==> config.mk <==
export PLATFORM = asap7
export DESIGN_NAME = reg_port_seq_flat
export DESIGN_NICKNAME = d
export VERILOG_FILES = /design/src/rtl/reg_port_seq_if.sv /design/src/rtl/reg_port_seq.sv /design/src/flat_wrapper.sv
export SDC_FILE = /design/constraint.sdc
export NUM_CORES = 1
export LEC_CHECK = 0
export BUFFER_PORTS_ARGS = -buffer_cell BUFx2_ASAP7_75t_R
export CAP_MARGIN = 20
export CORE_UTILIZATION = 45
export CORNER = TC
export CTS_BUF_LIST = BUFx8_ASAP7_75t_R
export DETAILED_ROUTE_END_ITERATION = 7
export PLACE_DENSITY = 0.69
export REMOVE_ABC_BUFFERS = 1
export SLEW_MARGIN = 20
export SYNTH_ARGS = -nofsm -noshare
export SYNTH_HDL_FRONTEND = slang
export SYNTH_SLANG_ARGS = --single-unit
==> constraint.sdc <==
# times in ps, capacitances in fF
create_clock -name clk -period 1480 [get_ports clk]
set_input_delay 444 -clock clk [delete_from_list [all_inputs] [get_ports clk]]
set_output_delay 444 -clock clk [all_outputs]
set_load 2 [all_outputs]
==> src/rtl/reg_port_seq_if.sv <==
// rtl/reg_port_seq_if.sv - operand request/response and register-file port bundle for reg_port_seq
interface reg_port_seq_if #(
  parameter int DATA_W = 32,
  parameter int ADDR_W = 5
);
  logic              req_valid;
  logic              req_ready;
  logic [ADDR_W-1:0] req_rs1;
  logic [ADDR_W-1:0] req_rs2;
  logic [ADDR_W-1:0] req_rd;
  logic              req_wr_en;
  logic [DATA_W-1:0] req_wr_data;
  logic              rsp_valid;
  logic              rsp_ready;
  logic [DATA_W-1:0] rsp_rs1_data;
  logic [DATA_W-1:0] rsp_rs2_data;
  logic              rf_reg_write;
  logic [ADDR_W-1:0] rf_reg_adress;
  logic [DATA_W-1:0] rf_data_write;
  logic [DATA_W-1:0] rf_data_read;

  modport master (
    output req_valid, req_rs1, req_rs2, req_rd, req_wr_en, req_wr_data, rsp_ready, rf_data_read,
    input  req_ready, rsp_valid, rsp_rs1_data, rsp_rs2_data, rf_reg_write, rf_reg_adress, rf_data_write
  );

  modport slave (
    input  req_valid, req_rs1, req_rs2, req_rd, req_wr_en, req_wr_data, rsp_ready, rf_data_read,
    output req_ready, rsp_valid, rsp_rs1_data, rsp_rs2_data, rf_reg_write, rf_reg_adress, rf_data_write
  );
endinterface

==> src/rtl/reg_port_seq.sv <==
// rtl/reg_port_seq.sv - serializes rs1/rs2 reads and optional rd write onto a single-port register file
// Optional SPARC %g0 semantics (reads of r0 return 0, writes to r0 dropped) under `define G0_ZERO_EN.
module reg_port_seq #(
  parameter int DATA_W = 32,
  parameter int ADDR_W = 5
) (
  input logic          clk,
  input logic          rst,
  reg_port_seq_if.slave bus
);

`ifdef G0_ZERO_EN
  localparam bit G0_ZERO = 1'b1;
`else
  localparam bit G0_ZERO = 1'b0;
`endif

  typedef enum logic [2:0] {IDLE, RD1, RD2, WRC, RESP} state_t;

  state_t            state, state_nxt;
  logic [ADDR_W-1:0] rs1_q, rs2_q, rd_q;
  logic              wr_en_q;
  logic [DATA_W-1:0] wr_data_q;
  logic              req_ready_q, rsp_valid_q;
  logic [DATA_W-1:0] rs1_data_q, rs2_data_q;
  logic              rf_we;
  logic [ADDR_W-1:0] rf_addr;
  logic [DATA_W-1:0] rf_wd;
  logic              accept;
  logic              do_write;
  logic              rs1_zero, rs2_zero;

  assign accept   = bus.req_valid && req_ready_q;
  assign do_write = wr_en_q && !(G0_ZERO && (rd_q == '0));
  assign rs1_zero = G0_ZERO && (rs1_q == '0);
  assign rs2_zero = G0_ZERO && (rs2_q == '0);

  // rf_* depend only on state and latched request fields, never on live req_*/rsp_ready.
  always_comb begin
    state_nxt = state;
    rf_we     = 1'b0;
    rf_addr   = '0;
    rf_wd     = '0;
    case (state)
      IDLE: if (accept) state_nxt = RD1;
      RD1: begin
        rf_addr   = rs1_q;
        state_nxt = RD2;
      end
      RD2: begin
        rf_addr   = rs2_q;
        state_nxt = WRC;
      end
      WRC: begin
        if (do_write) begin
          rf_we   = 1'b1;
          rf_addr = rd_q;
          rf_wd   = wr_data_q;
        end else begin
          rf_addr = rs2_q;
        end
        state_nxt = RESP;
      end
      RESP: if (bus.rsp_ready) state_nxt = IDLE;
      default: state_nxt = IDLE;
    endcase
  end

  always_ff @(posedge clk or posedge rst) begin
    if (rst) begin
      state       <= IDLE;
      rs1_q       <= '0;
      rs2_q       <= '0;
      rd_q        <= '0;
      wr_en_q     <= 1'b0;
      wr_data_q   <= '0;
      req_ready_q <= 1'b1;
      rsp_valid_q <= 1'b0;
      rs1_data_q  <= '0;
      rs2_data_q  <= '0;
    end else begin
      state       <= state_nxt;
      req_ready_q <= (state_nxt == IDLE);
      rsp_valid_q <= (state_nxt == RESP);
      if (accept) begin
        rs1_q     <= bus.req_rs1;
        rs2_q     <= bus.req_rs2;
        rd_q      <= bus.req_rd;
        wr_en_q   <= bus.req_wr_en;
        wr_data_q <= bus.req_wr_data;
      end
      // The file's read port is registered, so each operand lands one state after its address.
      if (state == RD2) rs1_data_q <= rs1_zero ? '0 : bus.rf_data_read;
      if (state == WRC) rs2_data_q <= rs2_zero ? '0 : bus.rf_data_read;
    end
  end

  assign bus.req_ready     = req_ready_q;
  assign bus.rsp_valid     = rsp_valid_q;
  assign bus.rsp_rs1_data  = rs1_data_q;
  assign bus.rsp_rs2_data  = rs2_data_q;
  assign bus.rf_reg_write  = rf_we;
  assign bus.rf_reg_adress = rf_addr;
  assign bus.rf_data_write = rf_wd;

endmodule

==> src/flat_wrapper.sv <==
// flat-port wrapper written by rule: the top's interface ports become plain ports
module reg_port_seq_flat 
#(
  parameter int DATA_W = 32,
  parameter int ADDR_W = 5
)
  (clk, rst, bus_req_valid, bus_req_rs1, bus_req_rs2, bus_req_rd, bus_req_wr_en, bus_req_wr_data, bus_rsp_ready, bus_rf_data_read, bus_req_ready, bus_rsp_valid, bus_rsp_rs1_data, bus_rsp_rs2_data, bus_rf_reg_write, bus_rf_reg_adress, bus_rf_data_write);
  reg_port_seq_if #(.DATA_W(DATA_W), .ADDR_W(ADDR_W)) bus_i ();
  input logic clk;
  input logic rst;
  input wire logic [$bits(bus_i.req_valid)-1:0] bus_req_valid;
  input wire logic [$bits(bus_i.req_rs1)-1:0] bus_req_rs1;
  input wire logic [$bits(bus_i.req_rs2)-1:0] bus_req_rs2;
  input wire logic [$bits(bus_i.req_rd)-1:0] bus_req_rd;
  input wire logic [$bits(bus_i.req_wr_en)-1:0] bus_req_wr_en;
  input wire logic [$bits(bus_i.req_wr_data)-1:0] bus_req_wr_data;
  input wire logic [$bits(bus_i.rsp_ready)-1:0] bus_rsp_ready;
  input wire logic [$bits(bus_i.rf_data_read)-1:0] bus_rf_data_read;
  output wire logic [$bits(bus_i.req_ready)-1:0] bus_req_ready;
  output wire logic [$bits(bus_i.rsp_valid)-1:0] bus_rsp_valid;
  output wire logic [$bits(bus_i.rsp_rs1_data)-1:0] bus_rsp_rs1_data;
  output wire logic [$bits(bus_i.rsp_rs2_data)-1:0] bus_rsp_rs2_data;
  output wire logic [$bits(bus_i.rf_reg_write)-1:0] bus_rf_reg_write;
  output wire logic [$bits(bus_i.rf_reg_adress)-1:0] bus_rf_reg_adress;
  output wire logic [$bits(bus_i.rf_data_write)-1:0] bus_rf_data_write;
  assign bus_i.req_valid = bus_req_valid;
  assign bus_i.req_rs1 = bus_req_rs1;
  assign bus_i.req_rs2 = bus_req_rs2;
  assign bus_i.req_rd = bus_req_rd;
  assign bus_i.req_wr_en = bus_req_wr_en;
  assign bus_i.req_wr_data = bus_req_wr_data;
  assign bus_i.rsp_ready = bus_rsp_ready;
  assign bus_i.rf_data_read = bus_rf_data_read;
  assign bus_req_ready = bus_i.req_ready;
  assign bus_rsp_valid = bus_i.rsp_valid;
  assign bus_rsp_rs1_data = bus_i.rsp_rs1_data;
  assign bus_rsp_rs2_data = bus_i.rsp_rs2_data;
  assign bus_rf_reg_write = bus_i.rf_reg_write;
  assign bus_rf_reg_adress = bus_i.rf_reg_adress;
  assign bus_rf_data_write = bus_i.rf_data_write;
  reg_port_seq #(.DATA_W(DATA_W), .ADDR_W(ADDR_W)) u_core (.clk(clk), .rst(rst), .bus(bus_i));
endmodule
## Yosys cells after proc, flatten, opt, wreduce, memory -nomap -nowiden

Index checks and enable logic that the tools add are counted.

| storage, ports and cells | value |
|---|---|
| flip-flop bits (word level) | 117 |
| logic and storage cells | 27 |

| cells by class | value |
|---|---|
| eq/ne operators | 5 |
| mux-type cells | 9 |
| reductions and logical operators | 3 |

Operators with widths:

| cell | count |
|---|---|
| $mux 32 | 2 |
| $pmux 3 s5 | 1 |
| $pmux 5 s3 | 1 |
| $eq 3x2->1 const B | 2 |
| $eq 3x3->1 const B | 2 |
| $logic_not 3->1 | 2 |
| $mux 3 | 2 |
| $mux 5 | 1 |
| $eq 3x1->1 const B | 1 |
| $mux 1 | 2 |
| $logic_and 1x1->1 | 1 |

## Longest topological paths before layout

Gate-level depths: netlist of run 1.

| depth | value |
|---|---|
| word-level depth | 4 |
| depth in mapped cells | 6 |

## Worst setup path before layout of run 1

OpenSTA, ideal clock, no wires.

| timing | value |
|---|---|
| path type | register to output |
| from | register, netlist name u_core.bus.rsp_valid |
| to | output port bus_rf_data_write[10] |
| arrival | 198.0 ps |
| required time | 1036.0 ps |
| path slack | 838.0 ps |
| stages on the path, launching flop included | 6 |
| buffers on the path | 2 |
| cells stage by stage | DFFASRHQNx1 INVx3 OR4x1 BUFx6f BUFx12f NOR2x2 |

RTL lines:

| item | line | text |
|---|---|---|
| to (decl) | flat_wrapper.sv:25 | `output wire logic [$bits(bus_i.rf_data_write)-1:0] bus_rf_data_write;` |

## Worst setup path in the final report of run 1

| timing | value |
|---|---|
| from | register u_core.state[1] |
| to | output port bus_rf_data_write[0] |

| on the way | value |
|---|---|
| word-level cells in the longest chain between the ends | 2 |

RTL lines:

| item | line | text |
|---|---|---|
| from (decl) | reg_port_seq.sv:20 | `state_t state, state_nxt;` |
| from (signal assigned) | reg_port_seq.sv:82 | `state <= state_nxt;` |
| $eq 3x2->1 | reg_port_seq.sv:44 | `case (state)` |
| $mux 32 | reg_port_seq.sv:44 |  |

No other way between the ends.

==> results of run 1 <==
-- cell families (layout without fill, tap and decap cells) --
group,count (synthesis),after routing,share of synthesized area
buffers and inverters,163,344,0.1157
AOI/OAI and AO/OA,157,157,0.1910
and+or+nand+nor,130,130,0.1642
DFF,116,116,0.5286
other,1,116,0.0005258
-- cell type report --
| type | instances | area, sq um |
|---|---|---|
| Timing Repair Buffer | 194 | 14.24 |
| Multi-Input combinational cell | 287 | 29.55 |
| Tap cell | 100 | 2.916 |
| Fill cell | 1011 | 77.80 |
| Clock inverter | 12 | 0.7727 |
| Clock buffer | 19 | 3.324 |
| Sequential cell | 116 | 43.97 |
| Inverter | 119 | 5.322 |
| Tie cell | 116 | 5.074 |
-- sequential cells by signal, summed over array words and instances (netlist names) --
signal                   flops
u_core.state                 2
u_core.rs2_q                 5
u_core.bus.req_ready         1
u_core.rd_q                  5
u_core.bus.rsp_rs2_data     32
u_core.bus.rsp_valid         1
u_core.wr_data_q            32
u_core.rs1_q                 5
u_core.do_write              1
u_core.bus.rsp_rs1_data     32
-- through the flow --
step | std cells | hold slack, ps
after global routing | 963 | 73.24
after detailed placement | 932 | 71.72
after CTS | 963 | 71.83
final | 963 | 71.59
after global placement | 932 | 71.95
after floorplan | 638 | 70.05
-- power by group through the flow --
stage / Clock, mW / Combinational [mW] / Sequential [mW]
5_1_grt: 0.0855 / 0.262 / 0.198
3_3_place_gp: 0 / 0.246 / 0.197
4_1_cts: 0.0824 / 0.251 / 0.195
6_report: 0.0816 / 0.249 / 0.195
2_1_floorplan: 0 / 0.179 / 0.203
3_5_place_dp: 0 / 0.250 / 0.197
-- synthesized netlist by cell type (all sizes together) (3+ instances only) --
cell / count / area (sq um)
NAND2: 7 / 0.6707
BUF: 44 / 4.330
DFFASRHQN: 116 / 43.97
AO222: 4 / 0.6998
OA21: 116 / 11.84
AO21: 33 / 2.887
INV: 119 / 5.293
NOR2: 33 / 4.636
OR3: 50 / 4.374
OR4: 33 / 3.368
AND2: 3 / 0.2624
-- final timing paths --
path                                            start                                      end  cells after the start  slack [ps]
max reg2reg                 u_core.state[1]$_DFF_PP0_  u_core.bus.rsp_rs2_data[27]$_DFFE_PP0P_                      3        1105
min                        u_core.rd_q[4]$_DFFE_PP0P_               u_core.rd_q[4]$_DFFE_PP0P_                      2          72
max in group asynchronous                         rst  u_core.bus.rsp_rs1_data[31]$_DFFE_PP0P_                      3         900
min in group asynchronous                         rst         u_core.wr_data_q[14]$_DFFE_PP0P_                      2         414
min reg2reg                u_core.rd_q[4]$_DFFE_PP0P_               u_core.rd_q[4]$_DFFE_PP0P_                      2          72
max                         u_core.state[1]$_DFF_PP0_                     bus_rf_data_write[0]                      4         649
-- layer usage --
layer | share of wire | vias up | wire (microns)
M1 | - | 2290 | -
M2 | 0.38 | 3326 | 700
M7 | 0 | - | 0
M5 | 0.036 | 0 | 67
M6 | 0 | 0 | 0
M3 | 0.44 | 449 | 822
M4 | 0.14 | 84 | 269
-- worst reg2reg max path: stages (launching register included) --
cell         delay [ps]
DFFASRHQNx1         111
NOR2x2               91
NAND2x2             103
OA21x2               51
==> metrics.txt, run 1 <==
status complete, no violations; GR peak layer M2; TNS Setup 0 ps; # nets final 935; number of global-route vias before repair 5,751; CP Class reg2out; setup ws final 649.0 ps; Avg WL per Cell 1.930 microns; number of buffers on the longest clock path 2; Initial Utilization 0.4547; sequential share of power 0.371; gpl congestion 0.5626; Core ar. 183.0 sq um; Die Height 15.60 microns; CTS buffer count 17; Tightest Hold Check Type reg2reg; Clock Latency Late Sink 60 ps; Seq/Total Area, Yosys 0.5286; post-layout util 0.5748; Worst EP arrival 387 ps; Worst Setup Start Kind flip-flop; fraction of layout instances using a drive strength above 1 0.4496; sw frac 0.3622; Netlist cell types 24; first-pass GRT wire length 2896 microns; Post-Synthesis Mean Instance Area 0.1467 sq um; die width 15.60 microns; crit path capture type output port; Global Route Usage Sum 0.09267; post-route ant nets 0; postcts setup bufs 0; die footprint 243.2 sq um; CTS root buf BUFx8; area of the mapped netlist 83.19 sq um; CP Max Fanout 33; count of final max-slew check failures 0; max cap viols 0; Clk pwr share 0.155; Gate power share 0.474; power per cell area 5003 nW/um^2; most frequent cells in the layout BUFx2, OA21x2, DFFASRHQNx1, TIEHIx1, INVx1; ant diodes 0; post_cts resized 0; M3 usage 0.1664; DP Worst Slack 718.9 ps; Clock Sinks 116; HPWL Detailed 1337 microns; # port buffers 187; WP data required 1036 ps; GRT overflow 0; Hold Buf Count CTS 0; #FFs+latches synth 116; placed cell area 101.1 sq um; final setup fails 0; Synth Instances 567; max incr delay on CP 111 ps; Clock Skews 3.315 ps; Slowest-stage cell, CP DFFASRHQNx1; cell-internal power 0.3355 mW; routing usage on M4 0.05378; RSZ-0062 raised after global routing no; Fmax 1203 MHz; measured slew at the worst slew-check pin 236.4 ps; P&R area growth vs syn 26.43%; commonest non-fill, non-tap cell in the layout BUFx2; CTS tree built; Detailed Routing Iterations Pass 1 4; minimum clock period after layout 831.0 ps; DRC Markers 0; post-DR vias/cell 6.385; vias post-DR 6,149; Pleak 72.44 nW; Final Total Pwr 0.5262 mW; DRT iter0 DRCs 111; Yosys Warn Count 1; global-route M2 utilization 0.2146; final instance area 105.2 sq um; Reg clk slew, reported paths 15 ps; asr flop ratio synth 1.000; NetSw 0.1906 mW; pin count of the biggest net entering global routing 65; final WL 1859 microns; IO Count 188; Final period util 0.5615; worst vdd ir 1371 uV; row count 50; top_reg_cell synth DFFASRHQNx1; CP top delay family buffers and inverters; final hold violations 0; Worst slew margin 0.2614; H-Tree Depth 4; Buf/Inv on CP 2; worst-path cell chain OR4x1, BUFx3, NOR2x1, BUFx2
No activity file was read; power rests on OpenSTA's default activity.
==> inputs of run 2 (changes only) <==
--- a/config.mk
+++ b/config.mk
@@ -5,13 +5,14 @@
 export SDC_FILE = /design/constraint.sdc
 export NUM_CORES = 1
 export LEC_CHECK = 0
+export ABC_AREA = 1
 export BUFFER_PORTS_ARGS = -buffer_cell BUFx2_ASAP7_75t_R
 export CAP_MARGIN = 20
 export CORE_UTILIZATION = 45
 export CORNER = TC
 export CTS_BUF_LIST = BUFx8_ASAP7_75t_R
 export DETAILED_ROUTE_END_ITERATION = 7
-export PLACE_DENSITY = 0.69
+export PLACE_DENSITY = 0.72
 export REMOVE_ABC_BUFFERS = 1
 export SLEW_MARGIN = 20
 export SYNTH_ARGS = -nofsm -noshare
==> constraint.sdc (replaced) <==
# times in ps, capacitances in fF
create_clock -name clk -period 715 [get_ports clk]
set_input_delay 214.5 -clock clk [delete_from_list [all_inputs] [get_ports clk]]
set_output_delay 214.5 -clock clk [all_outputs]
set_load 2 [all_outputs]
==> metrics.txt, run 2 <==
status complete, no violations (unchanged); CTS root buf BUFx8 (unchanged); GRT overflow 0 (unchanged); WP data required 500 ps (was 1036 ps); r2r setup slk 337 ps (was 1105 ps); asr flop ratio synth 1.000 (unchanged); post-route ant nets 0 (unchanged); area leader, netlist DFFASRHQNx1 (unchanged); Clk pwr share 0.168 (was 0.155); Post-synth top cells DFFASRHQNx1, INVx1, AND3x1 (was DFFASRHQNx1, OA21x2, INVx1); Detailed Routing Iterations Pass 1 3 (was 4); Worst Setup Start Kind flip-flop (unchanged); Die Height 15.44 microns (was 15.60 microns); final setup fails 0 (unchanged); post-synthesis adder-cell area fraction 0 (unchanged); Yosys Warn Count 1 (unchanged); final instance area 104.5 sq um (was 105.2 sq um); pin count of the biggest net entering global routing 75 (was 65); minimum clock period after layout 584.5 ps; Final period util 0.8175; largest family of logic cells by synthesized area simple AND/OR/NAND/NOR gates (was compound AO/OA/AOI/OAI gates); Crit. path cell count 4 (unchanged); Initial Utilization 0.4590 (was 0.4547); DRT iter0 DRCs 212 (was 111); Clock Latency Late Sink 61 ps (was 60 ps); WHS 69.54 ps (was 71.59 ps); vias post-DR 5,881 (was 6,149); CP Class reg2out (unchanged); Synth Instances 572 (was 567); row count 49 (was 50); Layout fillers 982 (was 1,011); Netlist cell types 22 (was 24); fraction of layout instances using a drive strength above 1 0.3231 (was 0.4496); post_cts resized 0 (unchanged); power per cell area 9844 nW/um^2 (was 5003 nW/um^2); WHS Endpoint u_core.wr_data_q[28]$_DFFE_PP0P_ (was u_core.rd_q[4]$_DFFE_PP0P_); RR Endpoint u_core.bus.rsp_rs2_data[18]$_DFFE_PP0P_ (was u_core.bus.rsp_rs2_data[27]$_DFFE_PP0P_); Worst slew margin 0.2029 (was 0.2614); ant diodes 0 (unchanged); Global Route Usage Sum 0.08621 (was 0.09267); H-Tree Depth 4 (unchanged); Fmax 1711 MHz; Synth area leaders DFFASRHQNx1, AND3x1, AO21x1 (was DFFASRHQNx1, OA21x2, INVx1); Worst EP arrival 370 ps (was 387 ps); final WL 1671 microns (was 1859 microns); die width 15.44 microns (was 15.60 microns); HPWL Detailed 1168 microns (was 1337 microns); IO Count 188 (unchanged); reg-to-reg critical path startpoint u_core.state[1]$_DFF_PP0_ (unchanged); # nets final 947 (was 935); simple-gate area share of the yosys netlist 0.2184 (was 0.1642); Tightest Hold Check Type reg2reg (unchanged); max cap viols 0 (unchanged); Buf/Inv on CP 1 (was 2); worst vdd ir 2270 uV (was 1371 uV); area of the mapped netlist 81.33 sq um (was 83.19 sq um); NetSw 0.3924 mW (was 0.1906 mW); CP top delay family simple AND/OR/NAND/NOR gates (was buffers and inverters); multi-input combinational cell area 28.74 sq um (was 29.55 sq um); placed cell area 99.67 sq um (was 101.1 sq um); Synth top area share 0.5407 (was 0.5286); Clock Skews 3.871 ps (was 3.315 ps); max incr delay on CP 118 ps (was 111 ps); CTS buffer count 17 (unchanged); most frequent cells in the layout BUFx2, DFFASRHQNx1, TIEHIx1 (was BUFx2, OA21x2, DFFASRHQNx1, TIEHIx1, INVx1); Gate power share 0.446 (was 0.474); commonest non-fill, non-tap cell in the layout BUFx2 (unchanged); die footprint 238.5 sq um (was 243.2 sq um); # port buffers 187 (unchanged); measured slew at the worst slew-check pin 255.1 ps (was 236.4 ps); Reg clk slew, reported paths 15 ps (about the same); TNS Setup 0 ps (unchanged); CTS tree built (unchanged); RSZ-0062 raised after global routing no (unchanged); sw frac 0.3813 (was 0.3622); Post-Synthesis Mean Instance Area 0.1422 sq um (was 0.1467 sq um); post-DR vias/cell 6.038 (was 6.385); Storage cell area 43.97 sq um (unchanged); #FFs+latches synth 116 (unchanged); post-synthesis xor/xnor area fraction 0 (unchanged); postcts setup bufs 0 (unchanged); gpl congestion 0.5476 (was 0.5626); number of global-route vias before repair 5,361 (was 5,751); complex-gate fraction of the synthesized area 0.1350 (was 0.1910); Hold Buf Count CTS 0 (unchanged); cell-internal power 0.6365 mW (was 0.3355 mW); crit-path most repeated cell NAND2x1; worst-path cell chain NOR3x2, NAND2x1, NAND2x1, BUFx2 (was OR4x1, BUFx3, NOR2x1, BUFx2); Clock Sinks 116 (unchanged); Core ar. 177.2 sq um (was 183.0 sq um); dominant cell by count in the synthesized netlist DFFASRHQNx1; hold depth 2 (unchanged); Crit. Startpoint u_core.state[1]$_DFF_PP0_ (unchanged); sequential share of power 0.386 (was 0.371); P&R area growth vs syn 28.52% (was 26.43%); Worst Reg-to-Reg Cells 4 (was 3); CP Max Fanout 37 (was 33); Avg WL per Cell 1.716 microns (was 1.930 microns); first-pass GRT wire length 2696 microns (was 2896 microns); Slowest-stage cell, CP DFFASRHQNx1 (unchanged); count of final max-slew check failures 0 (unchanged); final hold violations 0 (unchanged); top_reg_cell synth DFFASRHQNx1 (unchanged); number of buffers on the longest clock path 2 (unchanged); crit path capture type output port (unchanged); DRC Markers 0 (unchanged); hold wc startpoint u_core.wr_data_q[28]$_DFFE_PP0P_ (was u_core.rd_q[4]$_DFFE_PP0P_); Seq/Total Area, Yosys 0.5407 (was 0.5286); Pleak 68.50 nW (was 72.44 nW)
-- run 2: how the worst max path moves through the flow --
stage,slack [ps],endpoint
6_report,131,bus_rf_reg_adress[3]
5_1_grt,117,bus_rf_reg_adress[1]
4_1_cts,127,bus_rf_reg_adress[1]
3_5_place_dp,197,bus_rf_reg_adress[4]
3_3_place_gp,202,bus_rf_reg_adress[3]
2_1_floorplan,56,bus_rf_reg_write
-- run 2: worst register-to-register path, stage by stage, from the launching register on --
cell	delay [ps]
DFFASRHQNx1	118
INVx1	41
NAND3x1	31
BUFx3	91
OA21x2	79
-- run 2: final cells by class --
class | count | share of cell area
inverter | 110 | 0.04687
timing repair buffer | 194 | 0.1413
tap | 98 | 0.02734
clock buffer | 18 | 0.03013
tie | 116 | 0.04854
multi-input combinational | 308 | 0.2749
sequential | 116 | 0.4207
clock inverter | 14 | 0.01018
-- run 2: layer usage --
| metal | track usage | routed length, microns | part of all wire |
|---|---|---|---|
| M2 | 0.2109 | 673 | 0.40 |
| M3 | 0.1412 | 685 | 0.41 |
| M4 | 0.04760 | 243 | 0.15 |
| M5 | 0.03151 | 68 | 0.041 |
| M6 | 0 | 0 | 0 |
| M7 | 0 | 0 | 0 |
-- run 2: stage by stage --
stage                     cells    util  power (mW)  worst slack [ps]
final                       974  0.5899       1.029             130.5
after global routing        974  0.5899       1.070             117.4
after CTS                   972  0.5863       1.033             126.7
after detailed placement    940  0.5625      0.8596             196.7
after global placement      940  0.5625      0.8564             202.1
after floorplan             650       -      0.7398             55.99
-- run 2: cells by family after synthesis --
family,after synthesis
AOI/OAI and AO/OA,117
buffers and inverters,147
and+or+nand+nor,191
other,1
DFF,116
-- run 2: power groups by stage --
stage               logic (mW)  registers [mW]  clock network (mW)
floorplan                0.345           0.395                   0
global placement         0.457           0.400                   0
detailed placement       0.458           0.401                   0
CTS                      0.460           0.398               0.175
global route             0.484           0.403               0.182
finish                   0.459           0.397               0.173
==> inputs of run 3 (changes only) <==
==> constraint.sdc (replaced) <==
# times in ps, capacitances in fF
create_clock -name clk -period 495 [get_ports clk]
set_input_delay 148.5 -clock clk [delete_from_list [all_inputs] [get_ports clk]]
set_output_delay 148.5 -clock clk [all_outputs]
set_load 2 [all_outputs]
==> metrics.txt, run 3 (synthesis results as in run 2) <==
status complete, no violations (unchanged); pin count of the biggest net entering global routing 66 (was 75); CP Max Fanout 35 (was 37); post-DR vias/cell 6.033 (was 6.038); crit path capture type output port (unchanged); postcts setup bufs 0 (unchanged); post-route ant nets 0 (unchanged); hold wc startpoint u_core.wr_data_q[25]$_DFFE_PP0P_ (was u_core.wr_data_q[28]$_DFFE_PP0P_); DRC Markers 0 (unchanged); DRT iter0 DRCs 172 (was 212); first-pass GRT wire length 2733 microns (was 2696 microns); gpl congestion 0.5624 (was 0.5476); Tightest Hold Check Type reg2reg (unchanged); CTS buffer count 17 (unchanged); Worst Reg-to-Reg Cells 5 (was 4); worst vdd ir 3133 uV (was 2270 uV); P&R area growth vs syn 28.18% (was 28.52%); Hold Buf Count CTS 0 (unchanged); RSZ-0062 raised after global routing no (unchanged); multi-input combinational cell area 28.74 sq um (unchanged); commonest non-fill, non-tap cell in the layout BUFx2 (unchanged); r2r setup slk 119 ps (was 337 ps); HPWL Detailed 1206 microns (was 1168 microns); post_cts resized 0 (unchanged); die width 15.44 microns (unchanged); measured slew at the worst slew-check pin 228.8 ps (was 255.1 ps); Worst Setup Start Kind flip-flop (unchanged); # port buffers 187 (unchanged); final WL 1681 microns (was 1671 microns); Layout fillers 1,010 (was 982); reg-to-reg critical path startpoint u_core.state[1]$_DFF_PP0_ (unchanged); CTS root buf BUFx8 (unchanged); number of buffers on the longest clock path 2 (unchanged); row count 49 (unchanged); vias post-DR 5,894 (was 5,881); IO Count 188 (unchanged); number of global-route vias before repair 5,369 (was 5,361); Clock Latency Late Sink 61 ps (about the same); # nets final 950 (was 947); power per cell area 14,240 nW/um^2 (was 9844 nW/um^2); most frequent cells in the layout BUFx2, DFFASRHQNx1, TIEHIx1 (unchanged); WP data required 347 ps (was 500 ps); RR Endpoint u_core.bus.rsp_rs2_data[28]$_DFFE_PP0P_ (was u_core.bus.rsp_rs2_data[18]$_DFFE_PP0P_); Clock Skews 3.945 ps (was 3.871 ps); Worst slew margin 0.2850 (was 0.2029); Detailed Routing Iterations Pass 1 4 (was 3); CTS tree built (unchanged); Clock Sinks 116 (unchanged); Fmax 2083 MHz; fraction of layout instances using a drive strength above 1 0.3231 (about the same); die footprint 238.5 sq um (unchanged); Slowest-stage cell, CP DFFASRHQNx1 (unchanged); Reg clk slew, reported paths 15 ps (about the same); H-Tree Depth 4 (unchanged); Die Height 15.44 microns (unchanged); hold depth 2 (unchanged); max incr delay on CP 92 ps (was 118 ps); WHS Endpoint u_core.wr_data_q[25]$_DFFE_PP0P_ (was u_core.wr_data_q[28]$_DFFE_PP0P_); minimum clock period after layout 480.1 ps; Storage cell area 43.97 sq um (unchanged); ant diodes 0 (unchanged); TNS Setup 0 ps (unchanged); Initial Utilization 0.4590 (unchanged); count of final max-slew check failures 0 (unchanged); Worst EP arrival 332 ps (was 370 ps); WHS 70.02 ps (was 69.54 ps); max cap viols 0 (unchanged); final hold violations 0 (unchanged); Buf/Inv on CP 3 (was 1); Pleak 67.93 nW (was 68.50 nW); worst-path cell chain INVx2, NOR3x2, BUFx3, AND3x1, BUFx2 (was NOR3x2, NAND2x1, NAND2x1, BUFx2); Final period util 0.9699; CP Class reg2out (unchanged); CP top delay family buffers and inverters (was simple AND/OR/NAND/NOR gates); Avg WL per Cell 1.721 microns (was 1.716 microns); final setup fails 0 (unchanged); Global Route Usage Sum 0.08809 (was 0.08621); Core ar. 177.2 sq um (unchanged); GRT overflow 0 (unchanged)
[run 3: cell count changes in the layout (fill, tap and decap cells not counted)]
cell / delta
INVx5: -4
BUFx16f: -2
INVx3: +1
INVx1: +2
BUFx3: +5
BUFx8: +1
[run 3: layout make-up]
cell class              instances  share of cell area
well taps                      98             0.02741
flip-flops and latches        116              0.4218
tie cells                     116             0.04867
multi-input cells             308              0.2757
repair buffers                197              0.1397
clock buffers                  19             0.03189
inverters                     110             0.04699
clock inverters                13            0.007832
[run 3: metrics by stage]
| step | utilization | std cells | setup WS [ps] | power [mW] | cell area, sq um |
|---|---|---|---|---|---|
| finish | 0.5884 | 977 | 14.89 | 1.484 | 104.2 |
| global route | 0.5884 | 977 | 5.310 | 1.546 | 104.2 |
| CTS | 0.5884 | 977 | 16.38 | 1.494 | 104.2 |
| detailed placement | 0.5650 | 945 | 84.86 | 1.247 | 100.1 |
| global placement | 0.5650 | 945 | 88.35 | 1.242 | 100.1 |
| floorplan | - | 650 | -98.01 | 1.069 | 82.65 |
[run 3: metal layers]
metal / up-vias / track usage / wire (microns)
M7: - / 0 / 0
M5: 0 / 0.03151 / 65
M1: 2250 / - / -
M4: 83 / 0.04907 / 245
M3: 453 / 0.1397 / 694
M2: 3108 / 0.2217 / 676
M6: 0 / 0 / 0
[run 3: worst max path at each step]
stage                     depth (start not counted)               endpoint  slack [ps]                      startpoint
final                                             5  bus_rf_data_write[15]          15  u_core.bus.rsp_valid$_DFF_PP0_
after global routing                              5  bus_rf_data_write[10]           5  u_core.bus.rsp_valid$_DFF_PP0_
after CTS                                         6   bus_rf_reg_adress[3]          16  u_core.bus.rsp_valid$_DFF_PP0_
after detailed placement                          6   bus_rf_reg_adress[0]          85  u_core.bus.rsp_valid$_DFF_PP0_
after global placement                            5  bus_rf_data_write[22]          88  u_core.bus.rsp_valid$_DFF_PP0_
after floorplan                                   3       bus_rf_reg_write         -98       u_core.state[1]$_DFF_PP0_
[run 3: worst min-delay path, stage by stage (launching register included)]
cell	delay (ps)
DFFASRHQNx1	52
INVx1	11
AO21x1	21
[run 3: power breakdown]
| part | leakage (nW) | internal [mW] | switching, mW | total, mW |
|---|---|---|---|---|
| clock | 5.30 | 0.137 | 0.108 | 0.245 |
| sequential | 20.3 | 0.476 | 0.0899 | 0.566 |
| combinational | 42.3 | 0.312 | 0.362 | 0.673 |
| total | 67.9 | 0.924 | 0.560 | 1.48 |
